`src/rtl/decode_stage.sv`:
```
// decode_stage: pipelined RISC-V instruction decode.
// Decodes one instruction per cycle into a single output register with
// valid/ready back-pressure and flush. Holds the architectural register file,
// with optional write-back forwarding and operand refresh while stalled.
module decode_stage #(
  parameter int XLEN   = 32,
  parameter int NREGS  = 32,
  parameter int BYPASS = 1
) (
  input  logic            clk,
  input  logic            reset,
  input  logic            in_valid,
  output logic            in_ready,
  input  logic [31:0]     in_instr,
  input  logic [XLEN-1:0] in_pc,
  input  logic            we,
  input  logic [4:0]      wa,
  input  logic [XLEN-1:0] wd,
  input  logic            flush,
  output logic            out_valid,
  input  logic            out_ready,
  output logic [XLEN-1:0] out_pc,
  output logic [6:0]      out_opcode,
  output logic [4:0]      out_rd,
  output logic [2:0]      out_func3,
  output logic [4:0]      out_rs1,
  output logic [4:0]      out_rs2,
  output logic [6:0]      out_func7,
  output logic [XLEN-1:0] out_imm,
  output logic [XLEN-1:0] out_rd1,
  output logic [XLEN-1:0] out_rd2,
  output logic [1:0]      out_alu_op,
  output logic [3:0]      out_alu_control,
  output logic            out_illegal
);

  localparam int IDXW = (NREGS > 1) ? $clog2(NREGS) : 1;
  localparam logic [5:0] NREGS_LIM = 6'(NREGS);

  localparam logic [6:0] OP_LOAD   = 7'h03;
  localparam logic [6:0] OP_IMM    = 7'h13;
  localparam logic [6:0] OP_JALR   = 7'h67;
  localparam logic [6:0] OP_STORE  = 7'h23;
  localparam logic [6:0] OP_BRANCH = 7'h63;
  localparam logic [6:0] OP_LUI    = 7'h37;
  localparam logic [6:0] OP_AUIPC  = 7'h17;
  localparam logic [6:0] OP_JAL    = 7'h6F;
  localparam logic [6:0] OP_OP     = 7'h33;

  localparam logic [3:0] ALU_ADD   = 4'b0000;
  localparam logic [3:0] ALU_SUB   = 4'b0001;
  localparam logic [3:0] ALU_SLL   = 4'b0010;
  localparam logic [3:0] ALU_SLT   = 4'b0011;
  localparam logic [3:0] ALU_SLTU  = 4'b0100;
  localparam logic [3:0] ALU_XOR   = 4'b0101;
  localparam logic [3:0] ALU_SRL   = 4'b0110;
  localparam logic [3:0] ALU_SRA   = 4'b0111;
  localparam logic [3:0] ALU_OR    = 4'b1000;
  localparam logic [3:0] ALU_AND   = 4'b1001;
  localparam logic [3:0] ALU_PASSB = 4'b1010;

  // Register index beyond the configured register count (only possible for RV32E).
  function automatic logic idx_oob(input logic [4:0] idx);
    return {1'b0, idx} >= NREGS_LIM;
  endfunction

  // ALU function from func3; alt selects SUB (func3=000) or SRA (func3=101).
  function automatic logic [3:0] alu_func(input logic [2:0] f3, input logic alt);
    logic [3:0] code;
    case (f3)
      3'b000:  code = alt ? ALU_SUB : ALU_ADD;
      3'b001:  code = ALU_SLL;
      3'b010:  code = ALU_SLT;
      3'b011:  code = ALU_SLTU;
      3'b100:  code = ALU_XOR;
      3'b101:  code = alt ? ALU_SRA : ALU_SRL;
      3'b110:  code = ALU_OR;
      default: code = ALU_AND;
    endcase
    return code;
  endfunction

  // Instruction fields
  logic [6:0] opcode_next;
  logic [4:0] rd_next;
  logic [2:0] func3_next;
  logic [4:0] rs1_next;
  logic [4:0] rs2_next;
  logic [6:0] func7_next;

  assign opcode_next = in_instr[6:0];
  assign rd_next     = in_instr[11:7];
  assign func3_next  = in_instr[14:12];
  assign rs1_next    = in_instr[19:15];
  assign rs2_next    = in_instr[24:20];
  assign func7_next  = in_instr[31:25];

  logic [31:0]     imm32;
  logic [XLEN-1:0] imm_next;
  logic [1:0]      alu_op_next;
  logic [3:0]      alu_ctrl_raw;
  logic [3:0]      alu_ctrl_next;
  logic            opc_illegal;
  logic            r_illegal;
  logic            reg_illegal;
  logic            illegal_next;
  logic            uses_rd;
  logic            uses_rs1;
  logic            uses_rs2;

  // Format decode: immediate, ALU class/function and which register fields are live.
  always_comb begin
    imm32        = '0;
    alu_op_next  = 2'b00;
    alu_ctrl_raw = ALU_ADD;
    opc_illegal  = 1'b0;
    r_illegal    = 1'b0;
    uses_rd      = 1'b0;
    uses_rs1     = 1'b0;
    uses_rs2     = 1'b0;
    case (opcode_next)
      OP_LOAD, OP_JALR: begin
        imm32    = {{20{in_instr[31]}}, in_instr[31:20]};
        uses_rd  = 1'b1;
        uses_rs1 = 1'b1;
      end
      OP_IMM: begin
        imm32        = {{20{in_instr[31]}}, in_instr[31:20]};
        alu_op_next  = 2'b11;
        alu_ctrl_raw = alu_func(func3_next, func7_next[5] && (func3_next == 3'b101));
        uses_rd      = 1'b1;
        uses_rs1     = 1'b1;
      end
      OP_STORE: begin
        imm32    = {{20{in_instr[31]}}, in_instr[31:25], in_instr[11:7]};
        uses_rs1 = 1'b1;
        uses_rs2 = 1'b1;
      end
      OP_BRANCH: begin
        imm32        = {{19{in_instr[31]}}, in_instr[31], in_instr[7],
                        in_instr[30:25], in_instr[11:8], 1'b0};
        alu_op_next  = 2'b01;
        alu_ctrl_raw = ALU_SUB;
        uses_rs1     = 1'b1;
        uses_rs2     = 1'b1;
      end
      OP_LUI: begin
        imm32        = {in_instr[31:12], 12'b0};
        alu_ctrl_raw = ALU_PASSB;
        uses_rd      = 1'b1;
      end
      OP_AUIPC: begin
        imm32   = {in_instr[31:12], 12'b0};
        uses_rd = 1'b1;
      end
      OP_JAL: begin
        imm32   = {{11{in_instr[31]}}, in_instr[31], in_instr[19:12],
                   in_instr[20], in_instr[30:21], 1'b0};
        uses_rd = 1'b1;
      end
      OP_OP: begin
        alu_op_next  = 2'b10;
        alu_ctrl_raw = alu_func(func3_next, func7_next[5]);
        r_illegal    = !((func7_next == 7'h00) ||
                         ((func7_next == 7'h20) &&
                          ((func3_next == 3'b000) || (func3_next == 3'b101))));
        uses_rd      = 1'b1;
        uses_rs1     = 1'b1;
        uses_rs2     = 1'b1;
      end
      default: opc_illegal = 1'b1;
    endcase
  end

  assign reg_illegal   = (uses_rd && idx_oob(rd_next)) ||
                         (uses_rs1 && idx_oob(rs1_next)) ||
                         (uses_rs2 && idx_oob(rs2_next));
  assign illegal_next  = opc_illegal || r_illegal || reg_illegal;
  assign alu_ctrl_next = illegal_next ? ALU_ADD : alu_ctrl_raw;
  assign imm_next      = XLEN'($signed(imm32));

  // Handshake
  logic out_valid_reg;
  logic accept;
  logic wr_en;

  assign in_ready = !out_valid_reg || out_ready;
  assign accept   = in_valid && in_ready && !flush;
  assign wr_en    = we && (wa != 5'd0) && !idx_oob(wa);

  // Register file; x0 is never written so it stays at zero.
  logic [XLEN-1:0] rf_reg [NREGS];

  // Write-back into the register file; cleared by reset.
  always_ff @(posedge clk or negedge reset) begin
    if (!reset) begin
      for (int i = 0; i < NREGS; i++) rf_reg[i] <= '0;
    end else if (wr_en) begin
      rf_reg[wa[IDXW-1:0]] <= wd;
    end
  end

  // Output register fields
  logic [XLEN-1:0] pc_reg;
  logic [6:0]      opcode_reg;
  logic [4:0]      rd_reg;
  logic [2:0]      func3_reg;
  logic [4:0]      rs1_reg;
  logic [4:0]      rs2_reg;
  logic [6:0]      func7_reg;
  logic [XLEN-1:0] imm_reg;
  logic [1:0]      alu_op_reg;
  logic [3:0]      alu_ctrl_reg;
  logic            illegal_reg;

  // Operand read ports: index 0 is rs1, index 1 is rs2.
  logic [1:0][4:0]      rs_new;
  logic [1:0][4:0]      rs_held;
  logic [1:0][XLEN-1:0] opnd;

  assign rs_new  = {rs2_next, rs1_next};
  assign rs_held = {rs2_reg, rs1_reg};

  genvar gi;
  generate
    for (gi = 0; gi < 2; gi++) begin : g_opnd
      logic [XLEN-1:0] rf_val;
      logic [XLEN-1:0] opnd_next;
      logic [XLEN-1:0] opnd_reg;
      logic            bypass_hit;
      logic            refresh_hit;

      assign rf_val      = ((rs_new[gi] != 5'd0) && !idx_oob(rs_new[gi])) ?
                           rf_reg[rs_new[gi][IDXW-1:0]] : '0;
      assign bypass_hit  = (BYPASS != 0) && wr_en && (wa == rs_new[gi]);
      assign opnd_next   = bypass_hit ? wd : rf_val;
      // A stalled instruction must not execute with an operand that was
      // overwritten after it was decoded.
      assign refresh_hit = out_valid_reg && !out_ready && wr_en && (wa == rs_held[gi]);

      // Capture the operand on accept, refresh it from write-back while stalled.
      always_ff @(posedge clk or negedge reset) begin
        if (!reset) begin
          opnd_reg <= '0;
        end else if (accept) begin
          opnd_reg <= opnd_next;
        end else if (refresh_hit) begin
          opnd_reg <= wd;
        end
      end

      assign opnd[gi] = opnd_reg;
    end
  endgenerate

  // Output valid: flush wins, then accept, otherwise drain when consumed.
  always_ff @(posedge clk or negedge reset) begin
    if (!reset) begin
      out_valid_reg <= 1'b0;
    end else if (flush) begin
      out_valid_reg <= 1'b0;
    end else if (accept) begin
      out_valid_reg <= 1'b1;
    end else if (out_ready) begin
      out_valid_reg <= 1'b0;
    end
  end

  // Decoded fields load only on accept and otherwise hold.
  always_ff @(posedge clk or negedge reset) begin
    if (!reset) begin
      pc_reg       <= '0;
      opcode_reg   <= '0;
      rd_reg       <= '0;
      func3_reg    <= '0;
      rs1_reg      <= '0;
      rs2_reg      <= '0;
      func7_reg    <= '0;
      imm_reg      <= '0;
      alu_op_reg   <= '0;
      alu_ctrl_reg <= '0;
      illegal_reg  <= 1'b0;
    end else if (accept) begin
      pc_reg       <= in_pc;
      opcode_reg   <= opcode_next;
      rd_reg       <= rd_next;
      func3_reg    <= func3_next;
      rs1_reg      <= rs1_next;
      rs2_reg      <= rs2_next;
      func7_reg    <= func7_next;
      imm_reg      <= imm_next;
      alu_op_reg   <= alu_op_next;
      alu_ctrl_reg <= alu_ctrl_next;
      illegal_reg  <= illegal_next;
    end
  end

  assign out_valid       = out_valid_reg;
  assign out_pc          = pc_reg;
  assign out_opcode      = opcode_reg;
  assign out_rd          = rd_reg;
  assign out_func3       = func3_reg;
  assign out_rs1         = rs1_reg;
  assign out_rs2         = rs2_reg;
  assign out_func7       = func7_reg;
  assign out_imm         = imm_reg;
  assign out_rd1         = opnd[0];
  assign out_rd2         = opnd[1];
  assign out_alu_op      = alu_op_reg;
  assign out_alu_control = alu_ctrl_reg;
  assign out_illegal     = illegal_reg;

endmodule

```
`config.mk`:
```
export PLATFORM = asap7
export DESIGN_NAME = decode_stage
export DESIGN_NICKNAME = d
export VERILOG_FILES = /design/src/rtl/decode_stage.sv
export SDC_FILE = /design/constraint.sdc
export NUM_CORES = 2
export LEC_CHECK = 0
export BUFFER_PORTS_ARGS = -buffer_cell BUFx2_ASAP7_75t_R
export CORE_MARGIN = 1
export CORE_UTILIZATION = 25
export CORNER = BC
export DETAILED_ROUTE_END_ITERATION = 10
export PLACE_DENSITY_LB_ADDON = 0.08
export SYNTH_ARGS = -nofsm -noshare
export SYNTH_HDL_FRONTEND = slang
export SYNTH_SLANG_ARGS = --single-unit
```
`constraint.sdc`:
```
# times in ps, capacitances in fF
create_clock -name clk -period 230 [get_ports clk]
set_input_delay 46 -clock clk [delete_from_list [all_inputs] [get_ports clk]]
set_output_delay 46 -clock clk [all_outputs]
set_load 1 [all_outputs]
```
* Word level (Yosys, flattened, before mapping)
Cells that the tools add are included.
** Storage, ports and cells
- Output and inout port bits :: 169
- Input bits :: 107
- Flip-flop bits (word level) :: 1192
- Word-level logic and storage cells :: 136
** Cells by class
- Mux-type cells :: 32
- $lt $le $gt $ge :: 4
- Bitwise logic cells :: 3
- Equality and inequality tests :: 20
- Reductions and logical operators :: 31
** Operators by type and width (count)
- 1024-bit bitwise mux :: 1
- 32-bit 2-to-1 mux :: 13
- 32-bit binary-select mux with 5-bit select :: 2
- 32-bit demux with 5-bit select :: 1
- 32-bit case mux with 5 select lines :: 1
- 4-bit case mux with 7 select lines :: 2
- 7-bit by 6-bit == test with 1-bit output, second input constant :: 4
- 7-bit == test, second input constant :: 3
- 5-bit == test :: 4
- 6-bit >= comparator, second input constant :: 3
- 5-bit NOT with 6-bit output :: 3
- 4-bit case mux with 4 select lines :: 1
- 5-bit nonzero test :: 3
- 7-bit by 5-bit == test with 1-bit output, second input constant :: 2
- 1-bit logical AND :: 12
- 3-bit == test, second input constant :: 3
- 1-bit 2-to-1 mux :: 9
- 9-bit OR reduction :: 1
- 7-bit by 2-bit == test with 1-bit output, second input constant :: 1
- 7-bit zero test :: 1
- 3-bit by 2-bit == test with 1-bit output, second input constant :: 2
- 6-bit by 1-bit < comparator with 1-bit output, second input constant :: 1
- 2-bit case mux with 3 select lines :: 1
- 1-bit zero test :: 4
- other kinds (8) :: 12

* Longest topological paths before layout
- Depth in word-level cells :: 8
- Gate-level depth with buffers :: 10
- Depth with buffers taken out :: 8

* Worst setup path after synthesis
OpenSTA, ideal clock, no wires.
- Path type :: input-to-reg
- Start point :: input port in_instr[20]
- End point :: register g_opnd[1].opnd_reg[3] (netlist: out_rd2[3])
- Cell stages on the path :: 10
- Setup time :: 14.7 ps
- Required time :: 215.3 ps
- Arrival time :: 235.1 ps
- Setup slack :: -19.8 ps
- Buffers on the path :: 4
- Cell sequence :: BUFx2 INVx1 BUFx2 BUFx2 BUFx2 AO222x2 NAND2x1 AO21x1 AND3x1 OA33x2
** Between the ends
- Word-level cells in the longest chain between the ends :: 7
- Elaborated cells on any way between the ends :: 10
- Classes of those cells :: eq/ne: 1; mux: 6; bitwise: 1; reduce/logical: 2
** Ends and longest elaborated chain
- start: declaration :: RTL line 14 : input logic [31:0] in_instr,
- 5-bit NOT with 6-bit output (not written as such) :: RTL line 234 : rf_reg[rs_new[gi][IDXW-1:0]] : '0;
- 32-bit binary-select mux with 5-bit select :: RTL line 234
- 32-bit 2-to-1 mux (not written as such) (2 in a row) :: RTL line 234
- 32-bit 2-to-1 mux :: RTL line 233 : assign rf_val = ((rs_new[gi] != 5'd0) && !idx_oob(rs_new[gi])) ?
- 32-bit 2-to-1 mux (*) :: RTL line 236 : assign opnd_next = bypass_hit ? wd : rf_val;
- 32-bit 2-to-1 mux (*) :: RTL line 245 : end else if (accept) begin
- end signal: assignment :: RTL line 246 : opnd_reg <= opnd_next;
- end signal: assignment :: RTL line 248 : opnd_reg <= wd;
- end: declaration :: RTL line 229 : logic [XLEN-1:0] opnd_reg;
Mark *: on every way between the ends. The rest lies on a longest branch, timed or not. The select of a mux whose other input is x is not followed.
A chain may end at the register's enable or synchronous reset.

* Worst setup path in the final report
- Start point :: register out_valid_reg (netlist: out_valid)
- End point :: register g_opnd[1].opnd_reg[7] (netlist: out_rd2[7])
** Between the ends
- Word-level cells in the longest chain between the ends :: 5
- Elaborated cells on any way between the ends :: 9
- Classes of those cells :: mux: 1; reduce/logical: 8
** Ends and longest elaborated chain
- start: declaration :: RTL line 183 : logic out_valid_reg;
- start signal: assignment :: RTL line 259 : out_valid_reg <= 1'b0;
- start signal: assignment :: RTL line 261 : out_valid_reg <= 1'b0;
- start signal: assignment :: RTL line 263 : out_valid_reg <= 1'b1;
- 1-bit zero test :: RTL line 187 : assign in_ready = !out_valid_reg || out_ready;
- 1-bit logical OR :: RTL line 187
- 1-bit logical AND (2 in a row) :: RTL line 188 : assign accept = in_valid && in_ready && !flush;
- 32-bit 2-to-1 mux or 2-bit nonzero test (tied branches)
Parallel ways exist; a longest one is shown, timed or not.

==> results.md <==
* Status: finished, violations left
* Failing checks: setup timing
* GPL Wtd Cong at 0.593
* Setup violations, final at 67
* Nets at 9821
* Antenna fix cells at 0
* Share of layout cells above drive strength 1 at 0.336
* Switching share of total power at 0.317
* Global Route Usage Sum at 0.119
* Final min period at 254 ps
* Slew Limit Headroom at 0.531
* First-pass GRT wire length at 58400 µm
* YS warnings at 1
* I/O Buffers at 275
* Worst-path clk slew at 15 ps
* Vias/cell at 8.36
* Hold/Removal Path Class: in2reg
* Mapped Area at 0.00100 mm²
* Via count at 87600
* Count of cell types in the netlist at 37
* Clock Tree Root: BUFx16f
* Non-Filler Instances at 10500
* Most frequent cells in the layout: 1568 x AO21x1, 1160 x DFFASRHQNx1, 1160 x TIEHIx1
* Gr ovfl total at 0
* Post-DP HPWL at 32000 µm
* Initial Utilization at 0.251
* P per Cell Area at 22400 mW/mm²
* Vias in the first global route at 71700
* DRC at 0
* CTS Sinks at 1160
* Die ar. at 0.00427 mm²
* Cells after synthesis at 7382
* Internal power at 19100 µW
* Final setup margin at -24.1 ps
* Top Ports at 276
* Drt pass-1 iters at 5
* Wire length on M3 at 22000 µm
* Most common cell after layout, fill and taps aside: AO21x1
* Worst EP arrival at 332 ps
* Dpl cells at 9823
* Sequential Power Share at 0.398
* Top FF cell, synth: DFFASRHQNx1
* Die width at 65.4 µm
* Worst Tran Pin Value at 150 ps
* Row count at 234
* Clock power share at 0.300
* CTS tree: done
* Crit end category: flop
* M2 WL at 18000 µm
* Max Clock Skew at 9.72 ps
* Final Cycle Share at 1.10
* Worst hold path startpoint: in_instr[1]
* RSZ-0062 raised after global routing: true
* Crit Path Class: reg2reg
* Die Ht at 65.4 µm
* Max reg flops at 992
* Setup WS pre-CTS at -72.5 ps
* Routed len/inst at 4.23 µm
* Core footprint at 0.00400 mm²
* CP Data Required Time at 308 ps
* Final Max Tran Viols at 0
* Final hold vios at 0
* Max Cap Violations at 0
* Worst setup startpoint: out_valid
* Placed cell area at 0.00116 mm²
* Part of the power in combinational logic at 0.302
* #FFs+latches synth at 1160
* Psw at 8860 µW
* Area Overhead vs Synth at 24.7%
* Final Instance Area at 0.00125 mm²
* Pin count of the biggest net entering global routing at 46
* Routed Antenna Nets at 0
* CTS buffer count at 78
* WL M4 at 3390 µm
* Skew-Pair Late Insertion Delay at 98 ps
* Max Freq at 3.94 GHz
* Total negative slack at -807 ps
* Crit path max fanout at 8
* Syn avg cell area at 0.136 µm²
* Post-synth ARST share at 1.00
* Leak Pwr at 0.681 µW
* R2R Path Start: out_valid
* WL final at 44300 µm
* H-tree levels at 3
* Register area share after synthesis at 0.438
* Longest Clk Path Bufs at 4
* Post-layout power at 28000 µW
* Max VDD drop at 6.91 mV
* Crit path launch type: flop
* DR iter-0 viols at 2218
power by group through the flow:
stage	logic, µW	registers [µW]	clock network, µW
2_1_floorplan	6290	10900	0
3_3_place_gp	7970	11300	0
3_5_place_dp	7990	11200	0
4_1_cts	8410	11100	8490
5_1_grt	8830	11200	8730
6_report	8460	11100	8390
per-layer routing:
metal | part of all wire | GRT usage | up-vias
M1 | - | - | 28900
M3 | 0.50 | 0.251 | 5040
M5 | 0.020 | 0.0151 | 8
M6 | 0.000045 | 0 | 6
M2 | 0.41 | 0.284 | 53100
M4 | 0.076 | 0.0289 | 574
M7 | 0.00056 | 0.000630 | -
worst paths after layout:
path / cells past startpoint / to / slack, ps
worst max-delay path: 9 / out_rd2[7] / -24
worst min-delay path: 6 / out_opcode[1] / 19
worst max register to register: 9 / out_rd2[7] / -24
worst min register to register: 1 / out_imm[17] / 40
max in group asynchronous: 7 / rf_reg[159] / 90
min in group asynchronous: 5 / out_func3[2] / 31
repair_timing:
action | 4_1_cts | 5_1_grt
setup buffers | 66 | 20
hold endpoints to repair | 1314 | 0
pin swaps | 66 | 36
resized for setup | 295 | 62
cloned | 2 | 4
endpoints found under the setup margin | 236 | 150
hold buffers | 437 | 0
critical path, stage by stage, from the launching register on:
cell         delay, ps
DFFASRHQNx1         46
NOR2x1              16
INVx2                9
AND3x4              21
OAI21x1             20
BUFx6f              21
NOR2x2              16
BUFx6f              19
AND3x1              25
OA33x2              18
logic make-up (layout without fill, tap and decap cells):
family | after synthesis | after routing | share of synthesized area
compound gates | 2710 | 2711 | 0.287
xor+xnor | 21 | 21 | 0.00336
buf+inv | 1283 | 2511 | 0.0779
flops | 1160 | 1160 | 0.438
other cells | 1 | 1160 | 0.0000436
simple gates | 2207 | 2207 | 0.193
cell usage after synthesis (21+ instances only):
library cell / number / area [µm²]
AO21x1: 1570 / 137
OAI21x1: 90 / 10.5
OA211x2: 477 / 55.6
INVx1: 536 / 23.4
AND3x1: 108 / 9.45
XOR2x2: 21 / 3.37
BUFx2: 731 / 53.3
AND2x2: 371 / 32.5
OR3x1: 52 / 4.55
OR2x2: 96 / 8.40
DFFASRHQNx1: 1160 / 440
AOI22x1: 39 / 5.69
OAI22x1: 29 / 4.23
AO222x2: 83 / 14.5
OA21x2: 64 / 6.53
AOI211x1: 60 / 10.5
NAND2x1: 476 / 41.6
AOI221x1: 21 / 4.29
OA33x2: 83 / 12.1
OR4x1: 25 / 2.55
AO221x1: 116 / 16.9
AO22x1: 45 / 5.90
NOR2x1: 1052 / 92.0
per-stage QoR:
stage	hold slack [ps]	util
2_1_floorplan	29.1	-
3_3_place_gp	38.4	0.290
3_5_place_dp	38.8	0.290
4_1_cts	0.113	0.312
5_1_grt	4.38	0.313
6_report	18.6	0.313
cell type report:
class                      count  area [µm²]
tap                          704        20.5
tie                         1160        50.7
timing repair buffer        1838         185
clock inverter                20        2.52
sequential                  1160         440
inverter                     537        24.6
clock buffer                 116        39.9
fill                       18900        2750
multi-input combinational   4939         489
Power figures use the tool's default switching activity.
